**src/rtl/plab4_net_router_pkg.sv**
```systemverilog
// Shared ring-router definitions: port indices, one-hot port masks and route encodings.
package plab4_net_router_pkg;

    localparam int NUM_PORTS = 3;
    localparam int PORT_PREV = 0;
    localparam int PORT_TERM = 1;
    localparam int PORT_NEXT = 2;

    localparam logic [2:0] MASK_PREV = 3'b001 << PORT_PREV;
    localparam logic [2:0] MASK_TERM = 3'b001 << PORT_TERM;
    localparam logic [2:0] MASK_NEXT = 3'b001 << PORT_NEXT;

    typedef enum logic [1:0] {
        ROUTE_PREV = 2'd0,
        ROUTE_TERM = 2'd1,
        ROUTE_NEXT = 2'd2,
        ROUTE_NONE = 2'd3
    } route_t;

    // Priority after a grant moves to the port just above the winner, wrapping around.
    function automatic logic [2:0] rotate_prio(input logic [2:0] grants);
        return {grants[1], grants[0], grants[2]};
    endfunction

    // Pick the first requester among three one-hot masks, taken in the given order.
    function automatic logic [2:0] pick3(input logic [2:0] reqs,
                                         input logic [2:0] first,
                                         input logic [2:0] second,
                                         input logic [2:0] third);
        if ((reqs & first) != 3'b000) begin
            return first;
        end else if ((reqs & second) != 3'b000) begin
            return second;
        end else if ((reqs & third) != 3'b000) begin
            return third;
        end else begin
            return 3'b000;
        end
    endfunction

endpackage

```
**src/rtl/plab4_net_rr_arb3.sv**
```systemverilog
// Combinational three-way round-robin search: grants the first request at or above the prio bit.
import plab4_net_router_pkg::*;

module plab4_net_rr_arb3 (
    input  logic       en,
    input  logic [2:0] reqs,
    input  logic [2:0] prio,
    output logic [2:0] grants
);

    // Circular search order is selected by the one-hot priority pointer.
    always_comb begin
        grants = 3'b000;
        if (en) begin
            case (prio)
                MASK_TERM: grants = pick3(reqs, MASK_TERM, MASK_NEXT, MASK_PREV);
                MASK_NEXT: grants = pick3(reqs, MASK_NEXT, MASK_PREV, MASK_TERM);
                default:   grants = pick3(reqs, MASK_PREV, MASK_TERM, MASK_NEXT);
            endcase
        end else begin
            grants = 3'b000;
        end
    end

endmodule

```
**src/rtl/plab4_net_router_output_ctrl.sv**
```systemverilog
// Ring-router output port control: round-robin grant plus optional downstream credit tracking.
// Credit logic is present only when PLAB4_NET_ROUTER_OUTPUT_CTRL_CREDIT_EN is defined.
import plab4_net_router_pkg::*;

module plab4_net_router_output_ctrl #(
    parameter int p_num_credits    = 3,
    parameter int p_num_free_nbits = 2
) (
    input  logic                        clk,
    input  logic                        reset,
    input  logic [2:0]                  reqs,
    output logic [2:0]                  grants,
    output logic                        out_val,
    input  logic                        out_rdy,
    input  logic                        credit_return,
    output logic [p_num_free_nbits-1:0] num_free,
    output logic                        credit_err
);

    localparam logic [p_num_free_nbits-1:0] CREDITS_MAX = p_num_free_nbits'(p_num_credits);

    logic [2:0] prio_r;
    logic       arb_en_s;
    logic       xfer_s;

`ifdef PLAB4_NET_ROUTER_OUTPUT_CTRL_CREDIT_EN
    localparam logic [p_num_free_nbits-1:0] CREDIT_ONE  = p_num_free_nbits'(32'd1);
    localparam logic [p_num_free_nbits-1:0] CREDIT_ZERO = p_num_free_nbits'(32'd0);

    logic [p_num_free_nbits-1:0] credits_r;
    logic                        credit_err_r;

    // Reset gates grants directly so a flit offered during reset is never counted as sent.
    assign arb_en_s = reset & out_rdy & (credits_r != CREDIT_ZERO);

    // Credit counter: a send and a return in the same cycle cancel; returns past full are flagged.
    always_ff @(posedge clk or negedge reset) begin
        if (!reset) begin
            credits_r    <= CREDITS_MAX;
            credit_err_r <= 1'b0;
        end else begin
            case ({xfer_s, credit_return})
                2'b10: begin
                    credits_r    <= credits_r - CREDIT_ONE;
                    credit_err_r <= credit_err_r;
                end
                2'b01: begin
                    if (credits_r == CREDITS_MAX) begin
                        credits_r    <= credits_r;
                        credit_err_r <= 1'b1;
                    end else begin
                        credits_r    <= credits_r + CREDIT_ONE;
                        credit_err_r <= credit_err_r;
                    end
                end
                default: begin
                    credits_r    <= credits_r;
                    credit_err_r <= credit_err_r;
                end
            endcase
        end
    end

    assign num_free   = credits_r;
    assign credit_err = credit_err_r;
`else
    logic unused_credit_return_s;

    assign arb_en_s               = reset & out_rdy;
    assign num_free               = CREDITS_MAX;
    assign credit_err             = 1'b0;
    assign unused_credit_return_s = credit_return;
`endif

    plab4_net_rr_arb3 u_arb (
        .en     (arb_en_s),
        .reqs   (reqs),
        .prio   (prio_r),
        .grants (grants)
    );

    assign out_val = |grants;
    assign xfer_s  = out_val & out_rdy;

    // Priority pointer advances past the winner only on an actual transfer.
    always_ff @(posedge clk or negedge reset) begin
        if (!reset) begin
            prio_r <= MASK_PREV;
        end else if (xfer_s) begin
            prio_r <= rotate_prio(grants);
        end else begin
            prio_r <= prio_r;
        end
    end

endmodule

```
**config.mk**
```make
export PLATFORM = ihp-sg13g2
export DESIGN_NAME = plab4_net_router_output_ctrl
export DESIGN_NICKNAME = d
export VERILOG_FILES = /design/src/rtl/plab4_net_router_pkg.sv /design/src/rtl/plab4_net_rr_arb3.sv /design/src/rtl/plab4_net_router_output_ctrl.sv
export SDC_FILE = /design/constraint.sdc
export NUM_CORES = 1
export LEC_CHECK = 0
export BUFFER_PORTS_ARGS = -buffer_cell sg13g2_buf_4
export CORE_AREA = 18 18 81 84
export DETAILED_ROUTE_END_ITERATION = 6
export DIE_AREA = 0 0 99 102
export PLACE_DENSITY_LB_ADDON = 0.2
export SLEW_MARGIN = 30
export SYNTH_ARGS = -nofsm -noshare
export SYNTH_HDL_FRONTEND = slang
export SYNTH_SLANG_ARGS = --single-unit
```
**constraint.sdc**
```tcl
create_clock -name clk -period 2.5 [get_ports clk]
set_clock_uncertainty 0.2 [all_clocks]
set_input_delay 0.75 -clock clk [delete_from_list [all_inputs] [get_ports clk]]
set_output_delay 0.75 -clock clk [all_outputs]
set_load 0.01 [all_outputs]
```
==> results of run 1 <==
synthesized netlist by cell type:
| master | n |
|---|---|
| nand2_1 | 4 |
| nand3_1 | 1 |
| a21oi_1 | 3 |
| dfrbpq_1 | 3 |
| tiehi | 1 |
| tielo | 1 |
| nor2b_2 | 1 |
| nand3b_1 | 2 |
| nor2b_1 | 2 |
| a21o_1 | 2 |
| buf_1 | 3 |
| inv_1 | 3 |
| or2_1 | 1 |
| o21ai_1 | 6 |
| and2_1 | 1 |
| and3_1 | 2 |
| a21oi_2 | 1 |
| a22oi_1 | 1 |
worst max path at each step:
| stage | from | end | cells past startpoint | slack (ps) |
|---|---|---|---|---|
| after CTS | reset | out_val | 6 | 180 |
| after detailed placement | reset | out_val | 6 | 190 |
| after global placement | reset | out_val | 6 | 190 |
| after floorplan | reqs[2] | out_val | 4 | 410 |
| final | reset | out_val | 6 | 190 |
| after global routing | reset | out_val | 6 | 110 |
cells by family (layout without fill, tap and decap cells):
kind of cell           count (synthesis)  after routing  share of synthesized area
AOI/OAI and AO/OA                     13             13                      0.282
DFF                                    3              3                      0.313
buffers and inverters                  6             16                     0.0811
and+or+nand+nor                       14             14                      0.293
other                                  2              3                     0.0309
layer usage:
layer	up-vias	wire length, um	GRT usage
Metal2	104	784	0.0541
Metal4	0	0	0
Metal5	-	0	0
Metal3	0	313	0.0171
Metal1	146	-	-
critical path: cells and delay by family:
| kind | cells | cell delay [ps] |
|---|---|---|
| buf+inv | 2 | 180 |
| compound gates | 1 | 120 |
| simple gates | 3 | 310 |
placed cells by master, fill, tap and decap left out:
cell and instances:
a21oi_1 3, nand3b_1 2, tiehi 2, buf_2 3
nor2b_2 1, or2_1 1, and2_1 1, nand3_1 1
a21oi_2 1, tielo 1, nor2b_1 2, inv_1 4
and3_1 2, a21o_1 2, buf_4 9, o21ai_1 6
a22oi_1 1, dfrbpq_1 3, nand2_1 4
report_power, final:
| group | internal, mW | switching, mW | total [mW] |
|---|---|---|---|
| combinational | 0.0437 | 0.0316 | 0.0753 |
| sequential | 0.0924 | 0.0214 | 0.114 |
| clock | 0.0245 | 0.0145 | 0.0392 |
| total | 0.161 | 0.0675 | 0.228 |
layout make-up:
cell class / count / area share
multi-input combinational: 27 / 0.437
sequential: 3 / 0.238
timing repair buffer: 9 / 0.211
clock buffer: 3 / 0.0440
tie: 3 / 0.0352
inverter: 3 / 0.0264
clock inverter: 1 / 0.00880
==> results by group, run 1 <==
Critical path
  • CP max-delay cell: and2_1
  • Worst R2R Path Depth: 4
  • Crit Reg-Reg Startpoint: prio_r[2]
  • Worst Path Max Fanout: 5
  • CP required: 1550 ps
  • CP Capture Type: primary output
  • CP Cell Sequence: buf_4 -> and2_1 -> nand2_1 -> a21oi_2 -> nand3b_1 -> buf_4
  • Worst setup SP type: input port
  • Worst R2R End: prio_r[2]
  • Flop2flop setup slack: 1480 ps
  • Delay of the slowest cell on the worst path: 120 ps
  • Worst Path Arrival: 1360 ps
  • Crit path kind: input port to primary output
  • Worst path most repeated cell: buf_4

Clocking
  • Root Buffer: buf_2
  • CTS tree: built
  • Post-CTS Setup Inserts: 0
  • Clock transition at path regs: 30 ps
  • # hold bufs at CTS: 0
  • CTS Buffer Depth: 2
  • CTS Buf Count: 3
  • Max H-tree Level: 1
  • Clock sink count: 3
  • Resized Gates After CTS: 0
  • Worst-Skew Late Latency: 130 ps

STA
  • RSZ-0062 raised after global routing: false
  • Final Slew Violations: 0
  • Hold slack final: 176 ps
  • Sum Neg Setup Slack: 0 ps
  • Final Hold Fails: 0
  • Max-fanout violation count: 0
  • Max_slew headroom: 0.944
  • Tightest Pin Transition: 139 ps
  • Final min period: 2310 ps
  • Fmax achieved: 0.434 GHz
  • Setup Viol. Count Final: 0
  • PnR worst setup slack: 194 ps
  • Final period util: 0.923

Floorplan
  • IO Count: 14
  • Tapcells: 0
  • DIE AREA: 10100 um^2
  • Core outline area: 4010 um^2
  • Site row count: 17
  • Die width: 99 um
  • Initial Util: 0.117
  • Die height: 102 um

Global routing
  • Gr usage total: 0.0168
  • Vias in the first global route: 274
  • Residual overflow from global routing: 0
  • Pin count of the biggest net entering global routing: 8
  • Initial antenna violation count: 0
  • First-pass GRT wire length: 1740 um

Route
  • Post-route DRC violation count: 0
  • Final ANT Viol Nets: 0
  • Initial DRC Count: 23
  • Via Count: 250
  • WL final: 1100 um
  • DR WL/cell: 22.4 um
  • Vias per cell: 5.10
  • Drt pass-1 iters: 2

Pwr
  • Static Leak: 212 nW
  • Cell Pwr Density: 369 nW/um^2
  • Total power: 228 uW
  • Peak supply drop: 1.24 mV

Placement
  • Inst Count DP: 45
  • DP Area: 586 um^2
  • Pre-CTS WS: 191 ps
  • Dpl hpwl: 913 um
  • Port-buffer cells: 9
  • Placer congestion estimate: 0.454

Synth
  • Post-Syn Area: 470 um^2
  • Seq/Total Area, Yosys: 0.313
  • Yosys reg bits: 3
  • Ranking of synthesized cells by area: dfrbpq_1, o21ai_1, nand2_1, a21oi_1, a21o_1
  • Synthesized area per cell: 12.4 um^2
  • Cell taking the most area after synthesis: dfrbpq_1
  • Post-Syn Instances: 38
  • Post-synth cell types: 18
  • Synth top area share: 0.313
  • Synth warnings: 1

Job
  • Max Cap Viol: 0

Cells and area
  • Filler Cell Count: 311
  • Max FFs per register: 3
  • Fin cells: 49
  • Multi-input gate area: 270 um^2
  • Largest regs: prio_r (3)
  • Biggest register: prio_r
  • Area grow syn2layout: 31.7%
  • NumNets Final: 57
  • Post-layout instance area: 619 um^2
  • FF/Latch Area: 147 um^2
  • Antenna diodes: 0
  • Final Util: 0.154
  • Share of cells above drive strength 1: 0.286

Outcome
  • Status: complete, no violations

Hold path
  • Min-delay worst type: register to register
  • Hold Path Depth: 2
  • Worst Hold Path EP: prio_r[0]
  • Hold_sp: prio_r[0]
(Power assumes the default switching activity.)
==> run 2, diff against run 1 <==
BUFFER_PORTS_ARGS = unset   (was -buffer_cell sg13g2_buf_4)
DONT_BUFFER_PORTS = 1   (was unset)
PLACE_DENSITY = 0.3   (was unset)
PLACE_DENSITY_LB_ADDON = unset   (was 0.2)
RECOVER_POWER = 25   (was unset)
==> results by group, run 2 (same netlist as run 1, synthesis figures left out) <==
Clocking
  • Resized Gates After CTS: 0
  • CTS tree: built
  • CTS Buffer Depth: 2
  • Clock transition at path regs: 30 ps
  • # hold bufs at CTS: 0
  • Post-CTS Setup Inserts: 0
  • Root Buffer: buf_2
  • CTS Buf Count: 3
  • Worst-Skew Late Latency: 130 ps
  • Clock sink count: 3
  • Max H-tree Level: 1

STA
  • Max_slew headroom: 0.942
  • Hold slack final: 196 ps
  • PnR worst setup slack: 326 ps
  • Final min period: 2170 ps
  • Final Hold Fails: 0
  • Fmax achieved: 0.460 GHz
  • Final Slew Violations: 0
  • Setup Viol. Count Final: 0
  • Sum Neg Setup Slack: 0 ps
  • RSZ-0062 raised after global routing: false
  • Max-fanout violation count: 0
  • Final period util: 0.869
  • Tightest Pin Transition: 147 ps

Route
  • Via Count: 228
  • Metal3 Wirelength: 437 um
  • Drt pass-1 iters: 2
  • Vias per cell: 5.70
  • DR WL Metal4: 0 um
  • Final ANT Viol Nets: 0
  • Initial DRC Count: 25
  • Post-route DRC violation count: 0
  • WL Metal2: 626 um
  • WL final: 1060 um
  • DR WL/cell: 26.6 um

Cells and area
  • Post-layout instance area: 488 um^2
  • Commonest non-fill, non-tap cell in the layout: o21ai_1
  • Commonest non-fill, non-tap cells in the layout: o21ai_1, nand2_1, inv_1
  • Biggest register: prio_r
  • Antenna diodes: 0
  • Max FFs per register: 3
  • Share of cells above drive strength 1: 0.125
  • NumNets Final: 48
  • Filler Cell Count: 313
  • Final Util: 0.122
  • Largest regs: prio_r (3)
  • Area grow syn2layout: 3.86%

Global routing
  • Gr usage total: 0.0157
  • Vias in the first global route: 240
  • Pin count of the biggest net entering global routing: 8
  • Initial antenna violation count: 0
  • First-pass GRT wire length: 1600 um
  • Residual overflow from global routing: 0

Critical path
  • Worst path most repeated cell: o21ai_1
  • CP required: 1550 ps
  • Worst R2R Path Depth: 4
  • Crit. path cell count: 4
  • Worst R2R End: prio_r[2]
  • Delay of the slowest cell on the worst path: 160 ps
  • Worst Path Arrival: 1220 ps
  • CP max-delay cell: a21o_1
  • Crit Reg-Reg Startpoint: prio_r[2]
  • Flop2flop setup slack: 1450 ps
  • Worst Setup EP: out_val
  • Crit-path leading delay family: compound AO/OA/AOI/OAI gates
  • Setup crit start: reqs[2]
  • CP Capture Type: primary output
  • CP Buf/Inv Count: 0
  • Worst Path Max Fanout: 5
  • Crit path kind: input port to primary output
  • CP Cell Sequence: o21ai_1 -> o21ai_1 -> a21o_1 -> nand3b_1
  • Worst setup SP type: input port

Floorplan
  • Tapcells: 0
  • Core outline area: 4010 um^2
  • Site row count: 17
  • Die height: 102 um
  • DIE AREA: 10100 um^2
  • Initial Util: 0.117
  • IO Count: 14
  • Die width: 99 um

Placement
  • Port-buffer cells: 0
  • Placer congestion estimate: 0.502
  • Pre-CTS WS: 314 ps
  • DP Area: 455 um^2
  • Dpl hpwl: 907 um

Job
  • Max Cap Viol: 0

Hold path
  • Min-delay worst type: register to register

Pwr
  • Clock Power Share: 0.184
  • Peak supply drop: 0.416 mV
  • Reg power frac: 0.522
  • Internal power consumption: 151 uW
  • Comb pwr share: 0.294
  • NetSw: 66.3 uW
  • Static Leak: 219 nW
  • Net Sw Frac: 0.306
  • Cell Pwr Density: 445 nW/um^2

Outcome
  • Status: complete, no violations
[run 2: cell types whose count changed in the layout (fill, tap and decap cells not counted), sizes merged]
cell	before	now
buf	12	3
[run 2: area by class of cell]
type                    instances  area, um^2  area share
clock inverters                 1        5.44      0.0112
inverters                       3        16.3      0.0335
flip-flops and latches          3         147       0.301
clock buffers                   3        27.2      0.0558
multi-input cells              27         270       0.554
tie cells                       3        21.8      0.0446
[run 2: power by group through the flow]
stage,clock network [mW],logic (mW),registers [mW]
detailed placement,0,0.0638,0.114
global placement,0,0.0640,0.116
global route,0.0427,0.0738,0.116
CTS,0.0400,0.0640,0.113
finish,0.0398,0.0639,0.113
floorplan,0,0.0552,0.108
[run 2: per-stage QoR]
step	total power [mW]	instances
final	0.217	40
after global placement	0.180	36
after CTS	0.217	40
after detailed placement	0.177	36
after global routing	0.232	40
after floorplan	0.163	39
[run 2: worst min-delay path by stage]
stage | end | start | slack (ps) | cells after the start
detailed placement | prio_r[0] | prio_r[0] | 190 | 2
global placement | prio_r[0] | prio_r[0] | 210 | 2
global route | prio_r[2] | prio_r[2] | 240 | 2
CTS | prio_r[0] | prio_r[0] | 200 | 2
finish | prio_r[0] | prio_r[0] | 200 | 2
floorplan | prio_r[0] | prio_r[0] | 140 | 2
[run 2: worst min-delay path, stage by stage (launching register included)]
cell and delay, ps:
dfrbpq_1 220, a21oi_1 60, a21oi_1 70
[run 2: per-layer routing]
layer,global-route usage,share of wire
Metal2,0.0437,0.59
Metal3,0.0216,0.41
Metal4,0,0
Metal5,0,0
